===== config.mk =====
export PLATFORM = asap7
export DESIGN_NAME = regfile_writeback_flat
export DESIGN_NICKNAME = d
export VERILOG_FILES = /design/src/rtl/rv_pkg.sv /design/src/rtl/regfile_writeback_if.sv /design/src/rtl/wb_fifo.sv /design/src/rtl/regfile_writeback.sv /design/src/flat_wrapper.sv
export SDC_FILE = /design/constraint.sdc
export NUM_CORES = 1
export LEC_CHECK = 0
export BUFFER_PORTS_ARGS = -buffer_cell BUFx2_ASAP7_75t_R
export CORE_MARGIN = 3
export CORE_UTILIZATION = 50
export CORNER = WC
export CTS_CLUSTER_SIZE = 30
export DETAILED_ROUTE_END_ITERATION = 10
export PLACE_DENSITY = 0.86
export SKIP_LAST_GASP = 1
export SYNTH_ARGS = -nofsm -noshare
export SYNTH_HDL_FRONTEND = slang
export SYNTH_SLANG_ARGS = --single-unit

===== constraint.sdc =====
# times in ps, capacitances in fF
create_clock -name clk -period 560 [get_ports clk]
set_input_delay 140 -clock clk [delete_from_list [all_inputs] [get_ports clk]]
set_output_delay 140 -clock clk [all_outputs]
set_load 0.5 [all_outputs]

===== src/rtl/rv_pkg.sv =====
// Shared register-file widths and the writeback entry type used by the load
// response path.
package rv_pkg;

  localparam int unsigned REG_ADDR_W = 5;
  localparam int unsigned XLEN       = 32;
  localparam int unsigned NUM_REGS   = 32;

  typedef struct packed {
    logic [REG_ADDR_W-1:0] rd;
    logic [XLEN-1:0]       data;
  } wb_entry_t;

endpackage


===== src/rtl/regfile_writeback_if.sv =====
// Bundle of the writeback stage's ALU, load, hazard-query and register-file
// write-port signals.
interface regfile_writeback_if;
  import rv_pkg::*;

  logic                  alu_valid;
  logic [REG_ADDR_W-1:0] alu_rd;
  logic [XLEN-1:0]       alu_data;
  logic                  load_issue;
  logic [REG_ADDR_W-1:0] load_issue_rd;
  logic                  load_resp_valid;
  logic                  load_resp_ready;
  logic [REG_ADDR_W-1:0] load_resp_rd;
  logic [XLEN-1:0]       load_resp_data;
  logic [REG_ADDR_W-1:0] rs1_address;
  logic [REG_ADDR_W-1:0] rs2_address;
  logic                  hazard;
  logic                  en;
  logic [REG_ADDR_W-1:0] rd;
  logic [XLEN-1:0]       register_file_data;
  logic [NUM_REGS-1:0]   pending;

  modport master (
    output alu_valid, alu_rd, alu_data, load_issue, load_issue_rd,
           load_resp_valid, load_resp_rd, load_resp_data, rs1_address, rs2_address,
    input  load_resp_ready, hazard, en, rd, register_file_data, pending
  );

  modport slave (
    input  alu_valid, alu_rd, alu_data, load_issue, load_issue_rd,
           load_resp_valid, load_resp_rd, load_resp_data, rs1_address, rs2_address,
    output load_resp_ready, hazard, en, rd, register_file_data, pending
  );

endinterface


===== src/rtl/wb_fifo.sv =====
// Circular load-response buffer with extra-MSB pointers; no bypass, so an
// entry pushed this cycle is visible at the head from the next cycle.
module wb_fifo
  import rv_pkg::*;
#(
  parameter int unsigned DEPTH   = 2,
  parameter type         entry_t = wb_entry_t
) (
  input  logic   clk,
  input  logic   rst_n,
  input  logic   push,
  input  entry_t push_data,
  input  logic   pop,
  output entry_t pop_data,
  output logic   full,
  output logic   empty
);

  localparam int unsigned IDX_W = $clog2(DEPTH);
  localparam int unsigned PTR_W = IDX_W + 1;

  entry_t             mem [DEPTH];
  logic   [PTR_W-1:0] wr_ptr_q, rd_ptr_q;

  assign full     = (wr_ptr_q[IDX_W-1:0] == rd_ptr_q[IDX_W-1:0]) &&
                    (wr_ptr_q[IDX_W] != rd_ptr_q[IDX_W]);
  assign empty    = (wr_ptr_q == rd_ptr_q);
  assign pop_data = mem[rd_ptr_q[IDX_W-1:0]];

  always_ff @(posedge clk or negedge rst_n) begin
    if (!rst_n) begin
      wr_ptr_q <= '0;
      rd_ptr_q <= '0;
    end else begin
      if (push) wr_ptr_q <= wr_ptr_q + PTR_W'(1);
      if (pop)  rd_ptr_q <= rd_ptr_q + PTR_W'(1);
    end
  end

  // Storage needs no reset: empty pointers mask stale contents.
  always_ff @(posedge clk) begin
    if (push) mem[wr_ptr_q[IDX_W-1:0]] <= push_data;
  end

endmodule


===== src/rtl/regfile_writeback.sv =====
// Writeback stage: arbitrates ALU results over buffered load responses onto
// the register-file write port and tracks outstanding loads for hazard stalls.
module regfile_writeback
  import rv_pkg::*;
#(
  parameter int unsigned LOAD_DEPTH = 2
) (
  input logic               clk,
  input logic               rst_n,
  regfile_writeback_if.slave bus
);

  wb_entry_t             push_entry, head;
  logic                  fifo_full, fifo_empty, push, pop;

  logic                  en_q, en_d;
  logic [REG_ADDR_W-1:0] rd_q, rd_d;
  logic [XLEN-1:0]       data_q, data_d;
  logic [NUM_REGS-1:0]   pending_q, pending_d;

  assign push_entry = '{rd: bus.load_resp_rd, data: bus.load_resp_data};
  assign push       = bus.load_resp_valid && !fifo_full;
  // ALU results cannot be stalled, so the FIFO only drains on ALU-idle cycles.
  assign pop        = !bus.alu_valid && !fifo_empty;

  wb_fifo #(
    .DEPTH   (LOAD_DEPTH),
    .entry_t (wb_entry_t)
  ) u_fifo (
    .clk       (clk),
    .rst_n     (rst_n),
    .push      (push),
    .push_data (push_entry),
    .pop       (pop),
    .pop_data  (head),
    .full      (fifo_full),
    .empty     (fifo_empty)
  );

  always_comb begin
    en_d      = 1'b0;
    rd_d      = rd_q;
    data_d    = data_q;
    pending_d = pending_q;

    if (bus.alu_valid) begin
      en_d   = (bus.alu_rd != '0);
      rd_d   = bus.alu_rd;
      data_d = bus.alu_data;
    end else if (pop) begin
      en_d   = (head.rd != '0);
      rd_d   = head.rd;
      data_d = head.data;
    end

    // Set is applied after clear so a re-issue to the popped register wins.
    if (pop) pending_d[head.rd] = 1'b0;
    if (bus.load_issue && (bus.load_issue_rd != '0)) pending_d[bus.load_issue_rd] = 1'b1;
    pending_d[0] = 1'b0;
  end

  always_ff @(posedge clk or negedge rst_n) begin
    if (!rst_n) begin
      en_q      <= 1'b0;
      rd_q      <= '0;
      data_q    <= '0;
      pending_q <= '0;
    end else begin
      en_q      <= en_d;
      rd_q      <= rd_d;
      data_q    <= data_d;
      pending_q <= pending_d;
    end
  end

  assign bus.load_resp_ready    = !fifo_full;
  assign bus.en                 = en_q;
  assign bus.rd                 = rd_q;
  assign bus.register_file_data = data_q;
  assign bus.pending            = pending_q;
  assign bus.hazard             = pending_q[bus.rs1_address] ||
                                  pending_q[bus.rs2_address] ||
                                  (bus.alu_valid && pending_q[bus.alu_rd]);

endmodule


===== src/flat_wrapper.sv =====
// flat-port wrapper written by rule: the top's interface ports become plain ports
module regfile_writeback_flat import rv_pkg::*;
#(
  parameter int unsigned LOAD_DEPTH = 2
)
  (clk, rst_n, bus_alu_valid, bus_alu_rd, bus_alu_data, bus_load_issue, bus_load_issue_rd, bus_load_resp_valid, bus_load_resp_rd, bus_load_resp_data, bus_rs1_address, bus_rs2_address, bus_load_resp_ready, bus_hazard, bus_en, bus_rd, bus_register_file_data, bus_pending);
  regfile_writeback_if bus_i ();
  input logic clk;
  input logic rst_n;
  input wire logic [$bits(bus_i.alu_valid)-1:0] bus_alu_valid;
  input wire logic [$bits(bus_i.alu_rd)-1:0] bus_alu_rd;
  input wire logic [$bits(bus_i.alu_data)-1:0] bus_alu_data;
  input wire logic [$bits(bus_i.load_issue)-1:0] bus_load_issue;
  input wire logic [$bits(bus_i.load_issue_rd)-1:0] bus_load_issue_rd;
  input wire logic [$bits(bus_i.load_resp_valid)-1:0] bus_load_resp_valid;
  input wire logic [$bits(bus_i.load_resp_rd)-1:0] bus_load_resp_rd;
  input wire logic [$bits(bus_i.load_resp_data)-1:0] bus_load_resp_data;
  input wire logic [$bits(bus_i.rs1_address)-1:0] bus_rs1_address;
  input wire logic [$bits(bus_i.rs2_address)-1:0] bus_rs2_address;
  output wire logic [$bits(bus_i.load_resp_ready)-1:0] bus_load_resp_ready;
  output wire logic [$bits(bus_i.hazard)-1:0] bus_hazard;
  output wire logic [$bits(bus_i.en)-1:0] bus_en;
  output wire logic [$bits(bus_i.rd)-1:0] bus_rd;
  output wire logic [$bits(bus_i.register_file_data)-1:0] bus_register_file_data;
  output wire logic [$bits(bus_i.pending)-1:0] bus_pending;
  assign bus_i.alu_valid = bus_alu_valid;
  assign bus_i.alu_rd = bus_alu_rd;
  assign bus_i.alu_data = bus_alu_data;
  assign bus_i.load_issue = bus_load_issue;
  assign bus_i.load_issue_rd = bus_load_issue_rd;
  assign bus_i.load_resp_valid = bus_load_resp_valid;
  assign bus_i.load_resp_rd = bus_load_resp_rd;
  assign bus_i.load_resp_data = bus_load_resp_data;
  assign bus_i.rs1_address = bus_rs1_address;
  assign bus_i.rs2_address = bus_rs2_address;
  assign bus_load_resp_ready = bus_i.load_resp_ready;
  assign bus_hazard = bus_i.hazard;
  assign bus_en = bus_i.en;
  assign bus_rd = bus_i.rd;
  assign bus_register_file_data = bus_i.register_file_data;
  assign bus_pending = bus_i.pending;
  regfile_writeback #(.LOAD_DEPTH(LOAD_DEPTH)) u_core (.clk(clk), .rst_n(rst_n), .bus(bus_i));
endmodule

==> metrics, run 1 <==
CP required 420 ps; Mapped Area 115 um^2; Clock Tree Buf Depth 2; grt total ovfl 0; vias in the first global route 7,966; Max Slew Vio Count 0; Pleak 1290 nW; ranking of synthesized cells by area DFFASRHQNx1, DFFHQNx1, AO21x1; GR Layer Usage M4 0.0449; total power 1.48 mW; CP max stage cell DFFASRHQNx1; DR vias/cell 7.07; outcome complete, but fails checks; Final Cycle Share 1.21; CP cell instances NAND2x1 > OA211x2 > OR3x1 > AO221x1 > OA31x2 > AO221x1 > BUFx2; clock latency on the worst-skew pair 126 ps; worst clock skew 9.65 ps; # diodes 0; M4 wire length 412 um; M3 routed WL 1.29 mm; Area Overhead vs Synth 18.3%; CP max stage delay 123 ps; Max-slew headroom 0.341; DRT Pass-1 Iters 4; Clock Sinks 147; TritonCTS Buffers 17; Layout Nets 1,195; register-to-register path setup slack 60 ps; Crit path arrival time 536 ps; final std cell area, no fill 136 um^2; yosys warns 1; # hold bufs at CTS 0; htree depth 4; M2 Wirelength 937 um; Synth top area share 0.240; Worst Path Max Fanout 5; CP dominant cell by count AO221x1; Distinct cells, synth 38; largest net degree at the start of global routing 51; pre-CTS WS -72.9 ps; dominant synthesized flop cell DFFHQNx1; critical setup path kind reg2out; Reg-to-Reg Start u_core.u_fifo.rd_ptr_q[0]; Die Y 21.2 um; remaining antenna violation count 0; GRT Overall Usage 0.0749; register bit total from synthesis 147; worst setup margin -116 ps; layer with the highest usage M2; area leader, netlist DFFASRHQNx1; DRT iter0 DRCs 176; routing usage on M3 0.142; async set-or-reset flop fraction in the synthesized netlist 0.497; Via Count 8,658; Final Critical Period 676 ps; highest clock rate 1480 MHz; Hold WS 40.6 ps; wirelength, routed 2.85 mm; Reg2Reg Depth 6; Synth Instances 873; Mean Syn Cell Area 0.132 um^2; RePlAce Congestion 0.578; layout cell share with drive strength beyond 1 0.329; CTS resizes 0; pwr dens 10,900 nW/um^2; Die ar. 449 um^2; # rows 55; global-route wire length before repair 4.33 mm; max_cap viols 0; initial core utilization 0.513; sequential area share after synthesis 0.428; area of the core 225 um^2; Worst-path clk slew 25 ps; FF-to-FF End u_core.bus.pending[7]; Critical Path Sink Type output port; CTS Root Cell BUFx4; # port buffers 164; Hold Path Class in2async; I/O pin count 166; crit start category flip-flop; CTS tree built; Residual DRC 0; Tightest Pin Transition 211 ps; GR Util M2 0.147; per-cell routed wire length 2.33 um; RSZ-0062 raised after global routing true; Die X 21.2 um; Post-DP Area 130 um^2; endpoints failing setup 1; HPWL Detailed 2.25 mm; VDD IR max 3.79 mV; failing checks negative setup slack; final hold viol count 0
==> Yosys cell counts, types with 5 or more instances <==
| library cell | number |
|---|---|
| AND2x2 | 42 |
| AND3x1 | 19 |
| AO21x1 | 143 |
| AOI21x1 | 36 |
| BUFx2 | 34 |
| BUFx3 | 7 |
| BUFx6f | 15 |
| DFFASRHQNx1 | 73 |
| DFFHQNx1 | 74 |
| INVx1 | 93 |
| NAND2x1 | 84 |
| NOR2x1 | 80 |
| OA211x2 | 73 |
| OA21x2 | 5 |
| OAI21x1 | 27 |
| OR3x1 | 28 |
==> cells by family (layout without fill, tap and decap cells) <==
logic type,count (synthesis),after routing,share of synthesized area
AO/OA/AOI/OAI,298,298,0.270
XOR/XNOR,7,7,0.00987
buffers and inverters,154,323,0.0882
flip-flops,147,147,0.428
other,2,74,0.000759
AND/OR/NAND/NOR,265,265,0.204
==> metrics by stage <==
step	util	TNS [ps]	std cells
3_3_place_gp	0.581	-69.4	1190
4_1_cts	0.607	-115	1224
5_1_grt	0.607	-130	1224
6_report	0.607	-116	1224
2_1_floorplan	-	0	945
3_5_place_dp	0.581	-72.9	1190
==> repair_timing <==
action,4_1_cts,5_1_grt
setup endpoints to repair,1,1
setup buffers,2,0
hold endpoints to repair,0,0
pin swaps,1,1
==> final cells by class <==
class	instances	area [um^2]
tie cells	74	3.24
well taps	110	3.21
clock buffers	20	3.95
inverters	94	4.14
repair buffers	197	15.0
clock inverters	12	1.76
flip-flops and latches	147	49.3
fillers	1195	88.3
multi-input cells	570	55.7
==> registers in the layout (all words and copies together) (netlist names) <==
signal and count:
u_core.bus.register_file_data 32, u_core.bus.pending 31, u_core.u_fifo.rd_ptr_q 2, u_core.u_fifo.wr_ptr_q 2, u_core.bus.en 1, u_core.bus.rd 5, u_core.u_fifo.mem 74
==> power breakdown <==
part / total [mW] / switching, mW / leakage [nW] / internal, mW
registers: 0.566 / 0.102 / 412 / 0.463
clock network: 0.227 / 0.102 / 100 / 0.125
logic: 0.689 / 0.328 / 776 / 0.360
==> worst max-delay path, delay by kind of cell (launching register included) <==
family	cells	cell delay, ps
AO/OA/AOI/OAI	4	188
flip-flops	1	123
AND/OR/NAND/NOR	2	70
buffers and inverters	1	30
==> how the worst max path moves through the flow <==
stage	from	end	slack, ps
floorplan	bus_alu_rd[1]	bus_hazard	8
global placement	bus_alu_rd[0]	bus_hazard	-69
detailed placement	bus_alu_rd[0]	bus_hazard	-73
CTS	u_core.bus.pending[7]	bus_hazard	-115
global route	u_core.bus.pending[5]	bus_hazard	-130
finish	u_core.bus.pending[7]	bus_hazard	-116
==> per-layer routing <==
metal  share of wire  up-vias
M7                 0        -
M3              0.45      600
M1                 -     3322
M2              0.33     4622
M5             0.071        0
M6                 0        0
M4              0.14      114
==> cell usage in the layout, fill, tap and decap left out, types with 6 or more instances in the layout <==
cell type,netlist,routed
BUFx2,34,181
AO21x1,143,143
INVx1,93,92
NAND2x1,84,84
NOR2x1,80,80
DFFHQNx1,74,74
OA211x2,73,73
DFFASRHQNx1,73,73
TIEHIx1,1,73
AND2x2,42,42
AOI21x1,36,36
OR3x1,28,28
OAI21x1,27,27
AND3x1,19,19
BUFx10,0,16
BUFx3,7,10
BUFx6f,15,6
No activity file was read; power rests on OpenSTA's default activity.
==> run 2: changes to the inputs <==
- clock period: 560 -> 810 ps (I/O delays scaled with it)
==> run 2 against run 1 <==
Against the previous run:
- the flow now finishes without violations
- register-to-register slack improved by 210 ps
- sequential cell count unchanged
- critical path depth increased by 2
==> metrics, run 2 (same netlist as run 1, synthesis figures left out) <==
htree depth 4 (unchanged); layout cell share with drive strength beyond 1 0.318 (-0.0104); DRT Pass-1 Iters 4 (unchanged); Layout Nets 1,178 (-1.4%); crit start category input pin; largest net degree at the start of global routing 74 (+45%); most frequent cells in the layout BUFx2, AO21x1, INVx1, NAND2x1, NOR2x1; combinational share of power 0.452 (-0.013); Flop pwr share 0.374 (-0.008); RSZ-0062 raised after global routing false; Clock Tree Buf Depth 2 (unchanged); Final Util 0.605 (-0.00195); endpoints failing setup 0 (-1); most common cell after layout, fill and taps aside BUFx2; Tightest Pin Transition 249 ps (+38.4 ps); Max-slew headroom 0.221 (-0.120); outcome finished clean; CTS Root Cell BUFx4; TNS Setup 0 ps (+116 ps); Setup Buffers After CTS 0 (-2); TritonCTS Buffers 17 (unchanged); Pleak 1280 nW (-0.38%); # rows 55 (unchanged); vias in the first global route 7,838 (-1.6%); Final Cycle Share 0.966; RePlAce Congestion 0.580 (+0.48%); # port buffers 164 (unchanged); initial core utilization 0.513 (unchanged); Critical Path Sink Type output port; Crit path arrival time 580 ps (+44 ps); per-cell routed wire length 2.35 um (+1.2%); CTS tree built; Final Critical Period 782 ps; pwr dens 7720 nW/um^2 (-29%); Clock Sinks 147 (unchanged); Die Y 21.2 um (unchanged); Die ar. 449 um^2 (unchanged); Finished Layout Cells 1,207 (-1.4%); clock latency on the worst-skew pair 125 ps (about the same); Clock power frac 0.175 (+0.022); post-placement cell count 1,175 (-1.3%); Via Count 8,554 (-1.2%); final hold viol count 0 (unchanged); internal power 675 uW (-29%); net switching power 371 uW (-30%); wirelength, routed 2.84 mm (-0.21%); sw frac 0.354 (-0.00490); I/O pin count 166 (unchanged); Residual DRC 0 (unchanged); Hold Path Class reg2reg; CTS resizes 0 (unchanged); Max Slew Vio Count 0 (unchanged); Area Overhead vs Synth 17.9%; GRT Overall Usage 0.0754 (+0.000505); highest clock rate 1280 MHz; CP required 608 ps (+188 ps); global-route wire length before repair 4.33 mm (about the same); Hold WS 83.0 ps (+42.4 ps); VDD IR max 2.45 mV (-36%); max_cap viols 0 (unchanged); Worst-path clk slew 24 ps (about the same); total power 1.05 mW (-29%); DR vias/cell 7.09 (+0.19%); remaining antenna violation count 0 (unchanged); Worst Path Max Fanout 16 (+11); area of the core 225 um^2 (unchanged); DRT iter0 DRCs 258 (+47%); # diodes 0 (unchanged); max reg flops 74 (unchanged); Die X 21.2 um (unchanged); grt total ovfl 0 (unchanged); worst clock skew 9.52 ps (-0.131 ps); critical setup path kind in2out; # hold bufs at CTS 0 (unchanged); HPWL Detailed 2.23 mm (-1.2%)
==> run 2: cell type report <==
cell class	count	area [um^2]
clock inverter	10	1.98
multi-input combinational	570	55.7
tap	110	3.21
sequential	147	49.3
clock buffer	22	4.91
tie	74	3.24
inverter	94	4.14
fill	1175	88.7
timing repair buffer	180	13.4
==> run 2: power by group through the flow <==
stage                     Sequential, mW  Clock (mW)  Combinational [mW]
after global routing               0.397       0.190               0.504
final                              0.392       0.183               0.473
after CTS                          0.392       0.184               0.479
after detailed placement           0.396           0               0.477
after global placement             0.394           0               0.471
after floorplan                    0.384           0               0.395
==> run 2: final timing paths <==
path / from / end / slack, ps / cells after the start
worst min register to register: u_core.bus.register_file_data[2] / u_core.bus.register_file_data[2] / 83 / 1
worst min-delay path: u_core.bus.register_file_data[2] / u_core.bus.register_file_data[2] / 83 / 1
worst max register to register: u_core.u_fifo.rd_ptr_q[0] / u_core.u_fifo.mem[1][17] / 266 / 7
min in group asynchronous: rst_n / u_core.bus.register_file_data[19] / 132 / 2
worst max-delay path: bus_alu_rd[0] / bus_hazard / 28 / 9
max in group asynchronous: rst_n / u_core.bus.rd[4] / 597 / 2
==> run 2: metal layers <==
metal	up-vias	wire, um	global-route usage
M1	3289	-	-
M2	4519	894	0.147
M3	629	1270	0.139
M4	115	462	0.0493
M5	2	213	0.0375
M6	0	0	0
M7	-	0	0
==> run 2: per-stage QoR <==
step,area (um^2),worst slack [ps]
after floorplan,118,133
after global placement,129,34.0
after detailed placement,129,31.6
after CTS,136,31.4
after global routing,136,19.6
final,136,27.6
==> run 2: worst max-delay path, stage by stage <==
cell	delay, ps
BUFx2	55
BUFx3	60
NAND2x1	18
OA211x2	56
OR3x1	45
AND3x1	29
OA31x2	36
AO221x1	43
BUFx2	31
==> run 3: changes to the inputs <==
- CORE_UTILIZATION: 50 -> 62
- PLACE_DENSITY: 0.86 -> 0.95
- SLEW_MARGIN: unset -> 20
- SYNTH_HIERARCHICAL: unset -> 1
- SYNTH_MINIMUM_KEEP_SIZE: unset -> 0
==> run 3 against run 2 <==
Against the previous run:
- non-clock buffer count fell by 9
- via count increased by 8.0%
- utilization increased by 14 points
- worst hold slack better by 15 ps
- count of clock-buffer cells in the layout decreased by 3
- register-to-register slack got worse by 110 ps
- total power grew 4.7%
- synthesized area rose by 3.8%
- maximum frequency shrank 1.9%
- cell count grew 4.8%
- global-route usage increased by 1.2 points
- critical endpoint unchanged
- largest power group unchanged
==> metrics, run 3 <==
outcome finished clean; Pleak 1390 nW (+8.0%); wirelength, routed 2.97 mm (+4.6%); Area Overhead vs Synth 16.4%; RePlAce Congestion 0.588 (+1.3%); Worst-path clk slew 26 ps (about the same); Clock Sinks 147 (unchanged); crit start category input pin; Final Cycle Share 0.985 (+0.0192); Mean Syn Cell Area 0.125 um^2 (-5.2%); VDD IR max 2.84 mV (+16%); area of the core 187 um^2 (-17%); Clock Tree Buf Depth 2 (unchanged); Synth top area share 0.232 (-0.00870); hold-critical path endpoint u_core/u_fifo/mem[1][14]; Setup Buffers After CTS 0 (unchanged); Final Critical Period 798 ps (+15.5 ps); DRT iter0 DRCs 197 (-24%); ranking of synthesized cells by area DFFASRHQNx1, DFFHQNx1, AO21x1; Die Y 19.9 um (-6.1%); grt total ovfl 0 (unchanged); CTS Root Cell BUFx4; most common cell after layout, fill and taps aside BUFx2; top-count cell post-synth AO21x1; clock latency on the worst-skew pair 124 ps (about the same); Max-slew headroom 0.235 (+0.0141); DR vias/cell 7.30 (+3.0%); Residual DRC 0 (unchanged); Synth Instances 956 (+9.5%); DRT Pass-1 Iters 4 (unchanged); register bit total from synthesis 147 (unchanged); RSZ-0062 raised after global routing false; max_cap viols 0 (unchanged); Via Count 9,236 (+8.0%); Worst Path Max Fanout 15 (-1); Tightest Pin Transition 245 ps (-4.53 ps); HPWL Detailed 2.19 mm (-1.7%); TritonCTS Buffers 17 (unchanged); worst clock skew 8.29 ps (-1.22 ps); Crit path arrival time 595 ps (+16 ps); vias in the first global route 8,063 (+2.9%); Critical Path Sink Type output port; synth cell count leaders AO21x1, INVx1, NAND2x1; remaining antenna violation count 0 (unchanged); register-to-register path setup slack 158 ps (-107 ps); Layout Nets 1,246 (+5.8%); initial core utilization 0.640 (+0.127); highest clock rate 1250 MHz (-1.9%); area leader, netlist DFFASRHQNx1; pwr dens 7890 nW/um^2 (+2.2%); Mapped Area 120 um^2 (+3.8%); # diodes 0 (unchanged); max reg flops 74 (unchanged); most frequent cells in the layout BUFx2, AO21x1, INVx1, NAND2x1, DFFHQNx1; TNS Setup 0 ps (unchanged); htree depth 4 (unchanged); # rows 50 (-9.1%); Reg2Reg Depth 9 (+2); Max Slew Vio Count 0 (unchanged); CTS resizes 0 (unchanged); FF-to-FF End u_core/u_fifo/mem[0][32]; async set-or-reset flop fraction in the synthesized netlist 0.497 (unchanged); sequential area share after synthesis 0.412 (-0.0155); endpoints failing setup 0 (unchanged); I/O pin count 166 (unchanged); yosys warns 34 (+33); GRT Overall Usage 0.0872 (+0.0118); Die ar. 395 um^2 (-12%); worst hold path depth 2 (+1); Distinct cells, synth 34 (-11%); Die X 19.9 um (-6.1%); CTS tree built; Hold WS 97.5 ps (+14.6 ps); # hold bufs at CTS 0 (unchanged); layout cell share with drive strength beyond 1 0.345 (+0.0269); Reg-to-Reg Start u_core/u_fifo/wr_ptr_q[0]; largest net degree at the start of global routing 77 (+4.1%); # port buffers 164 (unchanged); Hold Path Class reg2reg; final hold viol count 0 (unchanged); critical setup path kind in2out; hold path startpoint u_core/u_fifo/mem[1][14]; global-route wire length before repair 4.37 mm (+0.85%); per-cell routed wire length 2.35 um (-0.22%); CP required 608 ps (about the same); dominant synthesized flop cell DFFHQNx1
run 3: changes by cell type after synthesis, sizes merged, moves of 3 or more:
cell	delta
AO222	-3
AO32	-3
AOI21	-25
AND2	+28
OA211	-26
INV	+43
OR3	-3
AND3	+40
NOR2	-39
OA21	+35
OAI21	-4
BUF	+5
AO21	+35
run 3: cell families after synthesis:
kind of cell           synth area share
AO/OA/AOI/OAI                     0.256
AND/OR/NAND/NOR                   0.215
buffers and inverters             0.107
flip-flops                        0.412
XOR/XNOR                        0.00939
other                           0.00110
run 3: layout make-up:
type / instances / area (um^2)
repair buffers: 171 / 13.0
multi-input cells: 604 / 57.4
tie cells: 74 / 3.24
clock inverters: 13 / 3.27
well taps: 100 / 2.92
flip-flops and latches: 147 / 49.3
fillers: 911 / 47.5
inverters: 137 / 6.04
clock buffers: 19 / 4.01
run 3: worst max-delay path by stage:
stage	end	start	slack, ps	cells past startpoint
after global placement	bus_hazard	bus_alu_rd[0]	19	8
after floorplan	bus_hazard	bus_alu_rd[1]	129	7
final	bus_hazard	bus_alu_rd[0]	12	8
after detailed placement	bus_hazard	bus_alu_rd[0]	18	8
after global routing	bus_hazard	bus_alu_rd[0]	5	8
after CTS	bus_hazard	bus_alu_rd[0]	18	8
run 3: critical path: stages:
cell,delay [ps]
BUFx2,51
INVx1,54
OA211x2,74
OR3x1,43
OA211x2,56
OA31x2,39
AO221x1,43
BUFx2,31
run 3: where the power goes:
| group | total [mW] | leakage, nW | switching, mW | internal [mW] |
|---|---|---|---|---|
| Clock | 0.168 | 110 | 0.0762 | 0.0913 |
| Sequential | 0.373 | 410 | 0.0573 | 0.315 |
| Combinational | 0.557 | 867 | 0.268 | 0.288 |
run 3: per-layer routing:
layer / track usage / routed length (um) / vias up / share of wire
M3: 0.164 / 1350 / 802 / 0.45
M7: 0 / 0 / - / 0
M1: - / - / 3461 / -
M4: 0.0392 / 444 / 137 / 0.15
M5: 0.0424 / 211 / 0 / 0.071
M2: 0.183 / 963 / 4836 / 0.32
M6: 0 / 0 / 0 / 0
run 3: per-stage QoR:
stage                     cells  setup slack (ps)  utilization  cell area, um^2  total power, mW
after CTS                  1263              18.2        0.742              139             1.09
after detailed placement   1231              17.5        0.703              131            0.923
after floorplan            1027               129            -              123            0.840
after global placement     1231              19.2        0.703              131            0.915
final                      1265              12.1        0.746              139             1.10
after global routing       1265              5.22        0.746              139             1.14
